===== src/rtl/keypad_scan_ctrl.sv =====
// rtl/keypad_scan_ctrl.sv - 4x4 matrix keypad scanner with press/release debounce and valid/ready key events
module keypad_scan_ctrl #(
    parameter int         DWELL     = 1000,
    parameter int         DEB_N     = 4,
    parameter logic [3:0] IDLE_CODE = 4'd15
) (
    input  logic       clk,
    input  logic       reset,
    input  logic [3:0] col_n,
    output logic [3:0] row_n,
    output logic [3:0] key_code,
    output logic       key_down,
    output logic       key_valid,
    input  logic       key_ready
);

    localparam int            DW         = (DWELL > 1) ? $clog2(DWELL) : 1;
    localparam int            CW         = $clog2(DEB_N + 1);
    localparam logic [DW-1:0] DWELL_LAST = DW'(DWELL - 1);
    localparam logic [CW-1:0] DEB_LAST   = CW'(DEB_N - 1);

    typedef enum logic [1:0] {
        SCAN  = 2'd0,
        DEB_P = 2'd1,
        HELD  = 2'd2,
        DEB_R = 2'd3
    } state_t;

    state_t        state;
    state_t        state_nxt;

    logic [DW-1:0] dwell_cnt;
    logic          sample;
    logic [1:0]    row;
    logic [1:0]    col_lat;
    logic [CW-1:0] deb_cnt;
    logic          any_key;
    logic [1:0]    col_enc;

    // Control strobes produced by the output decode, consumed by the datapath registers
    logic          adv_row;
    logic          lat_key;
    logic          deb_load;
    logic          deb_inc;
    logic          deb_clr;
    logic          press;
    logic          rel;

    // Dwell counter: one sample event on the last cycle of each row strobe
    always_ff @(posedge clk or posedge reset) begin
        if (reset) begin
            dwell_cnt <= '0;
        end else if (sample) begin
            dwell_cnt <= '0;
        end else begin
            dwell_cnt <= dwell_cnt + DW'(1);
        end
    end

    assign sample = (dwell_cnt == DWELL_LAST);

    // Column priority encoder: lowest-numbered low column wins
    always_comb begin
        any_key = (col_n != 4'hF);
        col_enc = 2'd3;
        if (!col_n[0]) begin
            col_enc = 2'd0;
        end else if (!col_n[1]) begin
            col_enc = 2'd1;
        end else if (!col_n[2]) begin
            col_enc = 2'd2;
        end
    end

    // FSM state register
    always_ff @(posedge clk or posedge reset) begin
        if (reset) begin
            state <= SCAN;
        end else begin
            state <= state_nxt;
        end
    end

    // FSM next-state decode; transitions only happen on sample events
    always_comb begin
        state_nxt = state;
        if (sample) begin
            case (state)
                SCAN: begin
                    if (any_key) state_nxt = DEB_P;
                end
                DEB_P: begin
                    if (!any_key || (col_enc != col_lat)) state_nxt = SCAN;
                    else if (deb_cnt == DEB_LAST)          state_nxt = HELD;
                end
                HELD: begin
                    if (!any_key) state_nxt = DEB_R;
                end
                DEB_R: begin
                    if (any_key)                   state_nxt = HELD;
                    else if (deb_cnt == DEB_LAST)  state_nxt = SCAN;
                end
                default: state_nxt = SCAN;
            endcase
        end
    end

    // FSM output decode into datapath strobes
    always_comb begin
        adv_row  = 1'b0;
        lat_key  = 1'b0;
        deb_load = 1'b0;
        deb_inc  = 1'b0;
        deb_clr  = 1'b0;
        press    = 1'b0;
        rel      = 1'b0;
        if (sample) begin
            case (state)
                SCAN: begin
                    if (any_key) begin
                        lat_key  = 1'b1;
                        deb_load = 1'b1;
                    end else begin
                        adv_row  = 1'b1;
                    end
                end
                DEB_P: begin
                    if (!any_key || (col_enc != col_lat)) begin
                        adv_row = 1'b1;
                        deb_clr = 1'b1;
                    end else if (deb_cnt == DEB_LAST) begin
                        press   = 1'b1;
                        deb_clr = 1'b1;
                    end else begin
                        deb_inc = 1'b1;
                    end
                end
                HELD: begin
                    if (!any_key) deb_load = 1'b1;
                end
                DEB_R: begin
                    if (any_key) begin
                        deb_clr = 1'b1;
                    end else if (deb_cnt == DEB_LAST) begin
                        rel     = 1'b1;
                        adv_row = 1'b1;
                        deb_clr = 1'b1;
                    end else begin
                        deb_inc = 1'b1;
                    end
                end
                default: begin
                    deb_clr = 1'b1;
                end
            endcase
        end
    end

    // Row pointer and registered active-low one-hot strobe; they rotate together
    always_ff @(posedge clk or posedge reset) begin
        if (reset) begin
            row   <= 2'd0;
            row_n <= 4'b1110;
        end else if (adv_row) begin
            row   <= row + 2'd1;
            row_n <= {row_n[2:0], row_n[3]};
        end
    end

    // Column captured when a candidate press is first seen
    always_ff @(posedge clk or posedge reset) begin
        if (reset) begin
            col_lat <= 2'd0;
        end else if (lat_key) begin
            col_lat <= col_enc;
        end
    end

    // Debounce counter shared by press and release qualification
    always_ff @(posedge clk or posedge reset) begin
        if (reset) begin
            deb_cnt <= '0;
        end else if (deb_clr) begin
            deb_cnt <= '0;
        end else if (deb_load) begin
            deb_cnt <= CW'(1);
        end else if (deb_inc) begin
            deb_cnt <= deb_cnt + CW'(1);
        end
    end

    // Held-key code and level; follows the physical key even while an event is pending
    always_ff @(posedge clk or posedge reset) begin
        if (reset) begin
            key_code <= IDLE_CODE;
            key_down <= 1'b0;
        end else if (press) begin
            key_code <= {row, col_lat};
            key_down <= 1'b1;
        end else if (rel) begin
            key_code <= IDLE_CODE;
            key_down <= 1'b0;
        end
    end

    // Press event flag; acceptance wins, so a press arriving while one is pending is dropped
    always_ff @(posedge clk or posedge reset) begin
        if (reset) begin
            key_valid <= 1'b0;
        end else if (key_valid && key_ready) begin
            key_valid <= 1'b0;
        end else if (press) begin
            key_valid <= 1'b1;
        end
    end

endmodule

===== config.mk =====
export PLATFORM = asap7
export DESIGN_NAME = keypad_scan_ctrl
export DESIGN_NICKNAME = d
export VERILOG_FILES = /design/src/rtl/keypad_scan_ctrl.sv
export SDC_FILE = /design/constraint.sdc
export NUM_CORES = 1
export LEC_CHECK = 0
export BUFFER_PORTS_ARGS = -buffer_cell BUFx2_ASAP7_75t_R
export CAP_MARGIN = 20
export CELL_PAD_IN_SITES_DETAIL_PLACEMENT = 1
export CELL_PAD_IN_SITES_GLOBAL_PLACEMENT = 2
export CORE_ASPECT_RATIO = 0.9
export CORE_MARGIN = 2
export CORE_UTILIZATION = 30
export CORNER = TC
export DETAILED_ROUTE_END_ITERATION = 6
export PLACE_DENSITY_LB_ADDON = 0.1
export SLEW_MARGIN = 20
export SYNTH_ARGS = -nofsm -noshare
export SYNTH_HDL_FRONTEND = slang
export SYNTH_SLANG_ARGS = --single-unit

===== constraint.sdc =====
# times in ps, capacitances in fF
create_clock -name clk -period 520 [get_ports clk]
set_clock_uncertainty 5 [all_clocks]
set_input_delay 52 -clock clk [delete_from_list [all_inputs] [get_ports clk]]
set_output_delay 52 -clock clk [all_outputs]
set_load 2 [all_outputs]

==> impl_summary.txt, run 1 <==
----------------------------------------------------
[STA]
  Setup-violating endpoint count in the final report ... 0
  Min Tclk post-route ... 401.2 ps
  Setup TNS ... 0 ps
  Actual transition at the worst max-transition pin ... 137.7 ps
  Unrepaired setup endpoints after global routing ... false
  Relative max-transition margin ... 56.96%
  Count of pins over their slew limit ... 0
  Share of the cycle needed by the critical path after routing ... 77.16%
  Number of hold violations in the final report ... 0
  Achievable Freq ... between 2000 and 2500 MHz
  Worst slack on hold paths ... 17.67 ps

[Synth]
  Post-synthesis cell type count ... 29
  Synthesized area ... 22.80 sq um
  Largest cells by area after synthesis ... DFFASRHQNx1_ASAP7_75t_R (48%), NAND2x1_ASAP7_75t_R (6.1%), AOI21x1_ASAP7_75t_R (4.1%), INVx1_ASAP7_75t_R (3.8%), OR3x1_ASAP7_75t_R (3.8%)
  Post-Syn Area per Cell ... 0.1481 sq um
  Number of warnings issued by yosys ... 1
  Register area share after synthesis ... approximately 48%
  Number of register bits inferred by synthesis ... 29
  Synthesized instance count ... roughly 150
  Proportion of netlist area held by the largest area contributor ... 48.21%
  Cell taking the most area after synthesis ... DFFASRHQNx1_ASAP7_75t_R

[Critical path]
  Biggest fanout along the worst timing path ... 20
  Critical path startpoint category ... register
  Worst EP arrival ... 429 ps
  Cells along the critical path ... OR3x1, OR5x1, OA33x2, OA31x2, XOR2x2
  Worst path required time ... 548 ps
  Sum of buffers and inverters on the critical path ... 0
  Top delay family on crit path ... simple AND/OR/NAND/NOR gates
  Type of the worst setup path ... register to register
  Critical Path Slowest Stage Cell ... OR5x1_ASAP7_75t_R
  Critical Path Sink Type ... register
  Worst path max stage delay ... 104 ps

[Global route]
  Gr ovfl total ... 0
  Pin count of the biggest net entering global routing ... 30
  Global-route total usage across every layer ... 3.409%
  Vias in the first global route ... around 1,500
  Global-route wire length before repair ... ~700 microns

[Routing]
  Count of nets left with antenna violations after detail routing ... 0
  M3 layer wire length in the routed design ... between 200 and 250 microns
  Overall via count from detail_route ... 1,534
  Via density per instance ... 5.833
  M4 WL post-DR ... roughly 22 microns
  Post-route M2 wirelength ... 199 microns
  Topmost layer with routed signal wires ... M5
  Initial DRC count ... 38
  Routed wire length per instance ... 1.658 microns
  TritonRoute pass-1 iters ... 4
  Final wirelength ... 436 microns
  Number of design rule violations left after detail routing ... 0

[CTS]
  TritonCTS clock tree ... done
  H-tree lvl count ... 2
  Max Root-Sink Buffers ... 2
  Number of hold-repair buffers added at the cts stage ... 0
  Clock sink total ... 29
  Post-CTS resize count ... 0
  Number of buffers created by CTS ... 5
  Root Buffer ... BUFx2_ASAP7_75t_R
  Number of buffers added for setup after CTS ... 0
  Clock latency at the later pin of the worst-skew pair ... 49 ps
  Clock-pin transition on the worst setup and hold timing paths ... 28 ps

[Layout]
  Fraction of final layout cells with drive strength greater than 1 ... around 28%
  Nets@finish ... 210
  Layout overhead on the synthesized area ... 19.95%
  Total inserted antenna cells ... 0

[Power and ir drop]
  Combinational fraction of design power ... 10.1%
  Worst ir drop on vdd ... 1.017 mV
  Sequential power share ... 47.3%
  Cell Int Power ... between 60 and 70 uW
  Power per cell area ... roughly 3400 mW/mm^2
  Switch Pwr ... 28.97 uW
  Switching portion of total power ... 30.87%
  Total leakage power ... around 20 nW
  Clock network fraction of total power ... 42.6%

[Floorplan]
  Die span in y ... around 12 microns
  Die Footprint ... 161.8 sq um
  Number of rows created at floorplan ... 30
  I/O pin total ... 17
  Die width ... 13.19 microns
  Core footprint ... 73.92 sq um
  Initial standard-cell utilization of the core ... 30.85%

[Place]
  Global placement routability congestion ... 0.5478
  Number of buffers inserted by port buffering ... 16
  Detail Placement HPWL ... 334.3 microns

[Flow run]
  MaxCap Viol Count ... 0

[Outcome]
  Status ... finished, final reports clean

[Worst hold path]
  Worst Hold Class ... input pin to register

----------------------------------------------------
sequential cells by signal (all words and copies together) (netlist names):
signal,flops
key_valid,1
row_n,4
col_lat,2
row,2
deb_cnt,3
key_down,1
dwell_cnt,10
state,2
key_code,4
cell usage in the layout, fill, tap and decap left out, types with 2 or more instances in the layout:
| master | synthesis | routed |
|---|---|---|
| DFFASRHQNx1_ASAP7_75t_R | 29 | 29 |
| TIEHIx1_ASAP7_75t_R | 1 | 29 |
| BUFx2_ASAP7_75t_R | 2 | 22 |
| INVx1_ASAP7_75t_R | 20 | 20 |
| NAND2x1_ASAP7_75t_R | 16 | 16 |
| OR3x1_ASAP7_75t_R | 10 | 10 |
| OR4x1_ASAP7_75t_R | 8 | 8 |
| AOI21x1_ASAP7_75t_R | 8 | 8 |
| OA21x2_ASAP7_75t_R | 8 | 8 |
| AND3x1_ASAP7_75t_R | 6 | 6 |
| AO21x1_ASAP7_75t_R | 5 | 5 |
| OAI21x1_ASAP7_75t_R | 5 | 5 |
| OR2x2_ASAP7_75t_R | 4 | 4 |
| AND3x2_ASAP7_75t_R | 4 | 4 |
| XOR2x2_ASAP7_75t_R | 4 | 4 |
| NOR2x1_ASAP7_75t_R | 3 | 3 |
| AO21x2_ASAP7_75t_R | 3 | 3 |
| AND2x2_ASAP7_75t_R | 3 | 3 |
| AND4x1_ASAP7_75t_R | 2 | 2 |
| OR5x1_ASAP7_75t_R | 2 | 2 |
| XNOR2x2_ASAP7_75t_R | 2 | 2 |
| NAND3x1_ASAP7_75t_R | 2 | 2 |
final cells by class:
class	instances	area, sq um
fill	448	46.57
sequential	29	10.99
multi-input combinational	101	10.60
tap	60	1.750
tie	29	1.268
timing repair buffer	17	1.254
inverter	20	0.8748
clock buffer	7	0.6124
cell usage after synthesis (all sizes together):
cell type and count:
AND2 3, AND3 10, AND4 2, AO21 8, AO22 2, AOI21 8, BUF 3, DFFASRHQN 29
INV 20, NAND2 16, NAND3 2, NOR2 3, OA21 8, OA211 1, OA22 1, OA31 1
OA33 1, OAI21 5, OR2 4, OR3 10, OR4 8, OR5 2, TIEHI 1, XNOR2 2
XOR2 4
routing by layer:
metal  track usage (%)  vias to the layer above
M3               6.230                       45
M4               1.489                       15
M5               1.083                        0
M2               7.877                      878
M7                   0                        -
M6                   0                        0
M1                   -                      596
power groups by stage:
stage | clock network, mW | logic [mW] | registers [mW]
detailed placement | 0 | 0.00957 | 0.0458
floorplan | 0 | 0.00726 | 0.0456
global route | 0.0430 | 0.0103 | 0.0444
global placement | 0 | 0.00947 | 0.0458
finish | 0.0400 | 0.00950 | 0.0444
CTS | 0.0414 | 0.00959 | 0.0444
cells by family (layout without fill, tap and decap cells):
family                    count (synthesis)  after routing  share of synthesized area, %
xor gates and xnor gates                  6              6                         4.220
AOI/OAI and AO/OA                        35             35                         17.46
DFF                                      29             29                         48.21
buffers and inverters                    23             44                         5.115
other                                     1             29                        0.1918
and+or+nand+nor                          60             60                         24.81
tightest hold or removal path: cells and delay by family:
family	cells	cell delay, ps
compound gates	2	20
buf+inv	1	18
path summary, 6_finish.rpt:
kind                                              from                 endpoint  slack (ps)  cells after the start
worst max-delay path            dwell_cnt[0]$_DFF_PP0_       row[0]$_DFFE_PP0P_         119                      5
max in group asynchronous                        reset  key_code[3]$_DFFE_PP1P_         426                      3
worst max register to register  dwell_cnt[0]$_DFF_PP0_       row[0]$_DFFE_PP0P_         119                      5
worst min-delay path                          col_n[1]   col_lat[1]$_DFFE_PP0P_          18                      3
min in group asynchronous                        reset   deb_cnt[0]$_DFFE_PP0P_          27                      3
worst min register to register  dwell_cnt[0]$_DFF_PP0_   dwell_cnt[0]$_DFF_PP0_          53                      0
per-stage QoR:
step	utilization [%]	instances	setup WS [ps]	power, mW	instance area, sq um
5_1_grt	37.00	263	107.2	0.09766	27.35
3_3_place_gp	36.17	256	129.9	0.05524	26.74
6_report	37.00	263	118.8	0.09384	27.35
2_1_floorplan	-	182	190.1	0.05288	24.03
3_5_place_dp	36.17	256	123.9	0.05536	26.74
4_1_cts	37.00	263	116.7	0.09535	27.35
Note: power is estimated with default switching activity, not from simulation.
==> run 2, diff against run 1 <==
Settings changed: ABC_AREA set to 1.
Clock period 520 ps to 320 ps, I/O delays scaled along.
==> run 2 against run 1 <==
First-iteration DRC count shrank 32%. Cell count is 19% higher. Maximum frequency is 46% higher. Cell area is 15% higher. Via count increased by 6.3%. Critical path depth increased by 2. Critical path type unchanged. Largest power group is now clock.
==> impl_summary.txt, run 2 <==
----------------------------------------------------
[Outcome]
  Status ... finished, final reports clean (unchanged)

[Critical path]
  Critical path startpoint category ... register (unchanged)
  Worst path required time ... 348 ps (was 548 ps)
  Type of the worst setup path ... register to register (unchanged)
  Most prevalent standard cell on the critical path ... NAND2x1_ASAP7_75t_R
  Critical Path Sink Type ... register (unchanged)
  Cells along the critical path ... INVx2, AND4x1, AND2x2, INVx1, AOI21x1, NAND2x1, NAND2x1 (was OR3x1, OR5x1, OA33x2, OA31x2, XOR2x2)
  Worst path max stage delay ... 78 ps (was 104 ps)
  Worst EP arrival ... 303 ps (was 429 ps)
  Biggest fanout along the worst timing path ... 5 (was 20)
  Critical Path Slowest Stage Cell ... DFFASRHQNx1_ASAP7_75t_R (was OR5x1_ASAP7_75t_R)

[Synth]
  Cell taking the most area after synthesis ... DFFASRHQNx1_ASAP7_75t_R (unchanged)
  Post-synthesis cell type count ... 25 (was 29)
  Asr flop ratio synth ... 100.0% (unchanged)
  Top cell types by occurrence after synthesis ... NAND2x1_ASAP7_75t_R (33), INVx1_ASAP7_75t_R (32), DFFASRHQNx1_ASAP7_75t_R (29), NOR2x1_ASAP7_75t_R (17), OAI21x1_ASAP7_75t_R (11) (was DFFASRHQNx1_ASAP7_75t_R (29), INVx1_ASAP7_75t_R (20), NAND2x1_ASAP7_75t_R (16), OR3x1_ASAP7_75t_R (10))
  Largest cells by area after synthesis ... DFFASRHQNx1_ASAP7_75t_R (42%), NAND2x1_ASAP7_75t_R (11%), NOR2x1_ASAP7_75t_R (5.7%), INVx1_ASAP7_75t_R (5.3%), OAI21x1_ASAP7_75t_R (4.9%) (was DFFASRHQNx1_ASAP7_75t_R (48%), NAND2x1_ASAP7_75t_R (6.1%), AOI21x1_ASAP7_75t_R (4.1%), INVx1_ASAP7_75t_R (3.8%), OR3x1_ASAP7_75t_R (3.8%))
  Synthesized instance count ... 194 (was 154)
  Most common flop cell mapped by yosys ... DFFASRHQNx1_ASAP7_75t_R (unchanged)
  Number of warnings issued by yosys ... 1 (unchanged)
  Proportion of netlist area held by the largest area contributor ... 41.82% (was 48.21%)
  Dominant cell by count in the synthesized netlist ... NAND2x1_ASAP7_75t_R (was DFFASRHQNx1_ASAP7_75t_R)
  Number of register bits inferred by synthesis ... 29 (unchanged)
  Post-Syn Area per Cell ... 0.1355 sq um (was 0.1481 sq um)
  Register area share after synthesis ... 41.82% (was 48.21%)
  Synthesized area ... 26.29 sq um (was 22.80 sq um)

[Floorplan]
  Number of rows created at floorplan ... 32 (was 30)
  Die Footprint ... 178.6 sq um (was 161.8 sq um)
  Core footprint ... 84.45 sq um (was 73.92 sq um)
  I/O pin total ... 17 (unchanged)
  Die width ... 13.87 microns (was 13.19 microns)
  Initial standard-cell utilization of the core ... 31.13% (was 30.85%)
  Die span in y ... 12.88 microns (was 12.27 microns)

[Routing]
  Overall via count from detail_route ... 1,631 (was 1,534)
  Initial DRC count ... 26 (was 38)
  Count of nets left with antenna violations after detail routing ... 0 (unchanged)
  Via density per instance ... 5.228 (was 5.833)
  Routed wire length per instance ... 1.526 microns (was 1.658 microns)
  Number of design rule violations left after detail routing ... 0 (unchanged)
  Final wirelength ... 476 microns (was 436 microns)
  TritonRoute pass-1 iters ... 2 (was 4)

[Power and ir drop]
  Switching portion of total power ... 29.72% (was 30.87%)
  Clock network fraction of total power ... 47.1% (was 42.6%)
  Design Power ... 175.5 uW (was 93.84 uW)
  Cell Int Power ... 123.3 uW (was 64.85 uW)
  Total leakage power ... 24.03 nW (was 19.83 nW)
  Sequential power share ... 41.9% (was 47.3%)
  Power per cell area ... 5563 mW/mm^2 (was 3431 mW/mm^2)
  Switch Pwr ... 52.16 uW (was 28.97 uW)
  Combinational fraction of design power ... 11.0% (was 10.1%)
  Worst ir drop on vdd ... 1.525 mV (was 1.017 mV)

[Layout]
  Layout overhead on the synthesized area ... 20.02% (was 19.95%)
  Most common library cell in the layout ignoring fill and taps ... NAND2x1_ASAP7_75t_R
  Commonest cells after routing, fill and taps aside ... NAND2x1_ASAP7_75t_R (33), INVx1_ASAP7_75t_R (32), DFFASRHQNx1_ASAP7_75t_R (29), TIEHIx1_ASAP7_75t_R (29), BUFx2_ASAP7_75t_R (23) (was DFFASRHQNx1_ASAP7_75t_R (29), TIEHIx1_ASAP7_75t_R (29), BUFx2_ASAP7_75t_R (22), INVx1_ASAP7_75t_R (20), NAND2x1_ASAP7_75t_R (16))
  Fraction of final layout cells with drive strength greater than 1 ... 24.19% (was 28.08%)
  Largest regs ... dwell_cnt: 10 flops, key_code: 4 flops, row_n: 4 flops (unchanged)
  Final standard cell area without fillers ... 31.55 sq um (was 27.35 sq um)
  Total inserted antenna cells ... 0 (unchanged)
  Register with the most flip-flops ... dwell_cnt (unchanged)
  Max FFs per register ... 10 (unchanged)
  Nets@finish ... 254 (was 210)

[CTS]
  Max Root-Sink Buffers ... 2 (unchanged)
  Number of buffers added for setup after CTS ... 0 (unchanged)
  Post-CTS resize count ... 0 (unchanged)
  H-tree lvl count ... 2 (unchanged)
  Root Buffer ... BUFx2_ASAP7_75t_R (unchanged)
  Clock sink total ... 29 (unchanged)
  Clock latency at the later pin of the worst-skew pair ... 51 ps (was 49 ps)
  Number of buffers created by CTS ... 5 (unchanged)
  Clock-pin transition on the worst setup and hold timing paths ... 30 ps (was 28 ps)
  TritonCTS clock tree ... done (unchanged)

[STA]
  Min Tclk post-route ... 274.1 ps (was 401.2 ps)
  Share of the cycle needed by the critical path after routing ... 85.66% (was 77.16%)
  Number of hold violations in the final report ... 0 (unchanged)
  Unrepaired setup endpoints after global routing ... false (unchanged)
  Count of pins over their slew limit ... 0 (unchanged)
  Setup-violating endpoint count in the final report ... 0 (unchanged)
  Actual transition at the worst max-transition pin ... 145.2 ps (was 137.7 ps)
  Setup TNS ... 0 ps (unchanged)
  Relative max-transition margin ... 54.61% (was 56.96%)
  Worst-case setup margin in the final layout ... 45.89 ps (was 118.8 ps)
  Achievable Freq ... 3648 MHz (was 2492 MHz)

[Place]
  Worst setup slack after placement ... 44.57 ps (was 123.9 ps)
  Global placement routability congestion ... 0.5093 (was 0.5478)
  Number of buffers inserted by port buffering ... 16 (unchanged)
  Cell area after placement ... 30.63 sq um (was 26.74 sq um)
  Detail Placement HPWL ... 387.9 microns (was 334.3 microns)

[Global route]
  Pin count of the biggest net entering global routing ... 17 (was 30)
  Global-route total usage across every layer ... 3.481% (was 3.409%)
  Vias in the first global route ... 1,665 (was 1,474)
  Global-route wire length before repair ... 799 microns (was 709 microns)
  Gr ovfl total ... 0 (unchanged)

[Worst hold path]
  Worst Hold Class ... input pin to async pin (was input pin to register)

[Flow run]
  MaxCap Viol Count ... 0 (unchanged)

----------------------------------------------------
run 2: cell types whose count changed after synthesis, moves of 4 or more:
cell / previous run / this run
NOR2x2_ASAP7_75t_R: 0 / 4
OR3x1_ASAP7_75t_R: 10 / 0
NAND2x1_ASAP7_75t_R: 16 / 33
OR4x1_ASAP7_75t_R: 8 / 0
INVx2_ASAP7_75t_R: 0 / 8
OAI21x1_ASAP7_75t_R: 5 / 11
AOI22x1_ASAP7_75t_R: 0 / 4
OR2x2_ASAP7_75t_R: 4 / 0
AND3x2_ASAP7_75t_R: 4 / 0
INVx1_ASAP7_75t_R: 20 / 32
NOR2x1_ASAP7_75t_R: 3 / 17
OA21x2_ASAP7_75t_R: 8 / 4
run 2: per-stage QoR:
| step | std cells | util, % | hold slack [ps] |
|---|---|---|---|
| 4_1_cts | 312 | 37.36 | 3.074 |
| 5_1_grt | 312 | 37.36 | 2.880 |
| 2_1_floorplan | 222 | - | 37.33 |
| 6_report | 312 | 37.36 | 3.583 |
| 3_5_place_dp | 303 | 36.27 | 48.01 |
| 3_3_place_gp | 303 | 36.27 | 48.58 |
run 2: worst paths after layout:
| check | from | to | slack (ps) | depth (start not counted) |
|---|---|---|---|---|
| worst min-delay path | reset | row[0]$_DFFE_PP0P_ | 4 | 2 |
| worst max register to register | dwell_cnt[8]$_DFF_PP0_ | row_n[0]$_DFFE_PP0P_ | 46 | 7 |
| max in group asynchronous | reset | state[1]$_DFFE_PP0P_ | 211 | 3 |
| min in group clk | key_ready | key_valid$_DFFE_PP0P_ | 10 | 4 |
| worst max-delay path | dwell_cnt[8]$_DFF_PP0_ | row_n[0]$_DFFE_PP0P_ | 46 | 7 |
| worst min register to register | dwell_cnt[0]$_DFF_PP0_ | dwell_cnt[0]$_DFF_PP0_ | 49 | 0 |
run 2: cell families (layout without fill, tap and decap cells):
group | after synthesis | after routing | synth area share [%]
buffers and inverters | 41 | 67 | 7.377
AO/OA/AOI/OAI | 36 | 36 | 15.36
other | 1 | 29 | 0.1664
flip-flops | 29 | 29 | 41.82
AND/OR/NAND/NOR | 79 | 79 | 30.23
XOR/XNOR | 8 | 8 | 5.047
run 2: what timing repair did:
action                                 in CTS  in global routing
endpoints found under the hold margin       1                  0
setup endpoints to repair                   0                  0
hold buffers                                1                  0
run 2: per-layer routing:
layer / GRT usage [%] / wire length, microns / vias up
M3: 6.319 / 213 / 32
M2: 8.233 / 229 / 916
M4: 1.404 / 22 / 16
M6: 0 / 0 / 0
M1: - / - / 667
M7: 0 / 0 / -
M5: 1.069 / 10 / 0
run 2: power groups by stage:
stage / clock network [mW] / registers, mW / logic, mW
final: 0.0826 / 0.0736 / 0.0193
after floorplan: 0 / 0.0760 / 0.0150
after CTS: 0.0855 / 0.0735 / 0.0195
after global routing: 0.0896 / 0.0735 / 0.0208
after detailed placement: 0 / 0.0761 / 0.0192
after global placement: 0 / 0.0761 / 0.0194
run 2: layout make-up:
class / count / area, sq um
multi-input cells: 123 / 13.31
fillers: 522 / 52.90
inverters: 41 / 1.939
well taps: 64 / 1.866
repair buffers: 18 / 1.327
flip-flops and latches: 29 / 10.99
tie cells: 29 / 1.268
clock buffers: 8 / 0.8456
run 2: worst max-delay path: cells and delay by family, from the launching register on:
family	cells	cell delay (ps)
flops	1	78
buf+inv	2	40
compound gates	1	34
simple gates	4	97
==> run 3, diff against run 2 <==
Settings changed: RECOVER_POWER set to 25, SLEW_MARGIN 20 to unset.
==> run 3 against run 2 <==
Global-route usage stayed put. Cell count did not move. Cell area barely moved. Utilization hardly changed. Flip-flop and latch count stayed put. Register-to-register slack about the same. Maximum frequency stayed put. Sequential power barely moved. Combinational power about the same. Total power about the same. Routed wire length did not move.
==> impl_summary.txt, run 3 (synthesized netlist as in run 2, its figures left out) <==
----------------------------------------------------
[Critical path]
  Critical path startpoint category ... register (unchanged)
  Type of the worst setup path ... register to register (unchanged)
  Most prevalent standard cell on the critical path ... NAND2x1_ASAP7_75t_R (unchanged)
  Worst path max stage delay ... 78 ps (about the same)
  Top delay family on crit path ... simple AND/OR/NAND/NOR gates (unchanged)
  Critical Path Sink Type ... register (unchanged)
  Biggest fanout along the worst timing path ... 5 (unchanged)
  Worst EP arrival ... 303 ps (about the same)
  Worst path required time ... 348 ps (about the same)
  Sum of buffers and inverters on the critical path ... 2 (unchanged)
  Critical Path Slowest Stage Cell ... DFFASRHQNx1_ASAP7_75t_R (unchanged)
  Cells along the critical path ... INVx2, AND4x1, AND2x2, INVx1, AOI21x1, NAND2x1, NAND2x1 (unchanged)

[Routing]
  Count of nets left with antenna violations after detail routing ... 0 (unchanged)
  Overall via count from detail_route ... 1,631 (unchanged)
  Final wirelength ... 476 microns (unchanged)
  Number of design rule violations left after detail routing ... 0 (unchanged)
  Via density per instance ... 5.228 (unchanged)
  M3 layer wire length in the routed design ... 213 microns (unchanged)
  M4 WL post-DR ... 22 microns (unchanged)
  Initial DRC count ... 26 (unchanged)
  TritonRoute pass-1 iters ... 2 (unchanged)
  Post-route M2 wirelength ... 229 microns (unchanged)
  Routed wire length per instance ... 1.526 microns (unchanged)

[CTS]
  Post-CTS resize count ... 0 (unchanged)
  Max Root-Sink Buffers ... 2 (unchanged)
  Root Buffer ... BUFx2_ASAP7_75t_R (unchanged)
  Clock-pin transition on the worst setup and hold timing paths ... 30 ps (about the same)
  Number of buffers created by CTS ... 5 (unchanged)
  H-tree lvl count ... 2 (unchanged)
  TritonCTS clock tree ... done (unchanged)
  Clock latency at the later pin of the worst-skew pair ... 51 ps (about the same)
  Clock sink total ... 29 (unchanged)

[Layout]
  Total inserted antenna cells ... 0 (unchanged)
  Fraction of final layout cells with drive strength greater than 1 ... 24.19% (unchanged)
  Most common library cell in the layout ignoring fill and taps ... NAND2x1_ASAP7_75t_R (unchanged)
  Commonest cells after routing, fill and taps aside ... NAND2x1_ASAP7_75t_R (33), INVx1_ASAP7_75t_R (32), DFFASRHQNx1_ASAP7_75t_R (29), TIEHIx1_ASAP7_75t_R (29), BUFx2_ASAP7_75t_R (24) (was NAND2x1_ASAP7_75t_R (33), INVx1_ASAP7_75t_R (32), DFFASRHQNx1_ASAP7_75t_R (29), TIEHIx1_ASAP7_75t_R (29), BUFx2_ASAP7_75t_R (23))
  Max FFs per register ... 10 (unchanged)
  Largest regs ... dwell_cnt: 10 flops, key_code: 4 flops, row_n: 4 flops (unchanged)
  Layout overhead on the synthesized area ... 19.97% (was 20.02%)
  Register with the most flip-flops ... dwell_cnt (unchanged)
  Nets@finish ... 254 (unchanged)
  Final standard cell area without fillers ... 31.54 sq um (was 31.55 sq um)

[STA]
  Count of pins over their slew limit ... 0 (unchanged)
  Number of hold violations in the final report ... 0 (unchanged)
  Actual transition at the worst max-transition pin ... 144.4 ps (was 145.2 ps)
  Unrepaired setup endpoints after global routing ... false (unchanged)
  Share of the cycle needed by the critical path after routing ... 85.66% (unchanged)
  Setup-violating endpoint count in the final report ... 0 (unchanged)
  Min Tclk post-route ... 274.1 ps (unchanged)
  Achievable Freq ... 3648 MHz (unchanged)
  Relative max-transition margin ... 54.89% (was 54.61%)
  Setup TNS ... 0 ps (unchanged)

[Floorplan]
  Die width ... 13.87 microns (unchanged)
  Die Footprint ... 178.6 sq um (unchanged)
  Initial standard-cell utilization of the core ... 31.13% (unchanged)
  Die span in y ... 12.88 microns (unchanged)
  Core footprint ... 84.45 sq um (unchanged)
  Number of rows created at floorplan ... 32 (unchanged)
  I/O pin total ... 17 (unchanged)

[Global route]
  Pin count of the biggest net entering global routing ... 17 (unchanged)
  Gr ovfl total ... 0 (unchanged)
  M4 track demand over resource ... 1.404% (unchanged)
  M3 routing resource usage after global routing ... 6.319% (unchanged)
  Global-route total usage across every layer ... 3.481% (unchanged)
  Vias in the first global route ... 1,665 (unchanged)
  Routing layer with the top usage in global route ... M2 (unchanged)
  GR Layer Usage M2 ... 8.233% (unchanged)
  Global-route wire length before repair ... 799 microns (unchanged)

[Worst hold path]
  Worst Hold Class ... input pin to async pin (unchanged)

[Power and ir drop]
  Worst ir drop on vdd ... 1.525 mV (about the same)
  Power per cell area ... 5563 mW/mm^2 (about the same)
  Total leakage power ... 24.00 nW (was 24.03 nW)

[Flow run]
  MaxCap Viol Count ... 0 (unchanged)

[Place]
  Number of buffers inserted by port buffering ... 16 (unchanged)
  Detail Placement HPWL ... 387.9 microns (unchanged)
  Global placement routability congestion ... 0.5093 (unchanged)
  Cell area after placement ... 30.63 sq um (unchanged)

[Outcome]
  Status ... finished, final reports clean (unchanged)

----------------------------------------------------
-- run 3: worst paths after layout --
| kind | startpoint | cells past startpoint | slack, ps | to |
|---|---|---|---|---|
| max in group asynchronous | reset | 3 | 200 | state[1]$_DFFE_PP0P_ |
| min in group clk | key_ready | 4 | 10 | key_valid$_DFFE_PP0P_ |
| min reg2reg | dwell_cnt[0]$_DFF_PP0_ | 0 | 49 | dwell_cnt[0]$_DFF_PP0_ |
| max reg2reg | dwell_cnt[8]$_DFF_PP0_ | 7 | 46 | row_n[0]$_DFFE_PP0P_ |
| max | dwell_cnt[8]$_DFF_PP0_ | 7 | 46 | row_n[0]$_DFFE_PP0P_ |
| min | reset | 2 | 3 | row[0]$_DFFE_PP0P_ |
-- run 3: metrics by stage --
step                      instances  hold WS (ps)  utilization (%)  setup WS, ps  total power, mW
after floorplan                 222         37.33                -         64.61          0.09103
after global placement          303         48.58            36.27         44.88          0.09543
after detailed placement        303         48.01            36.27         44.57          0.09531
after CTS                       312         3.074            37.36         42.87           0.1785
after global routing            312         2.658            37.34         30.55           0.1837
final                           312         3.368            37.34         45.89           0.1754
-- run 3: what timing repair did --
action,in CTS,in global routing
hold buffers,1,0
setup buffers,0,0
endpoints found under the hold margin,1,0
-- run 3: cell type report --
type | instances | area (sq um)
fill | 523 | 52.91
multi-input combinational | 123 | 13.31
tie | 29 | 1.268
tap | 64 | 1.866
sequential | 29 | 10.99
clock buffer | 8 | 0.8456
timing repair buffer | 18 | 1.312
inverter | 41 | 1.939
-- run 3: worst register-to-register path, stage delays in order (launching register included) --
cell                     delay, ps
DFFASRHQNx1_ASAP7_75t_R         78
INVx2_ASAP7_75t_R               23
AND4x1_ASAP7_75t_R              37
AND2x2_ASAP7_75t_R              29
INVx1_ASAP7_75t_R               18
AOI21x1_ASAP7_75t_R             35
NAND2x1_ASAP7_75t_R             17
NAND2x1_ASAP7_75t_R             15
-- run 3: metal layers --
metal	share of wire [%]	vias to the layer above
M4	4.6	16
M5	2.1	0
M3	45	32
M6	0	0
M1	-	667
M7	0	-
M2	48	916
-- run 3: power breakdown --
| group | internal (mW) | switching [mW] |
|---|---|---|
| logic | 0.00552 | 0.0137 |
| registers | 0.0728 | 0.000708 |
| clock network | 0.0449 | 0.0377 |
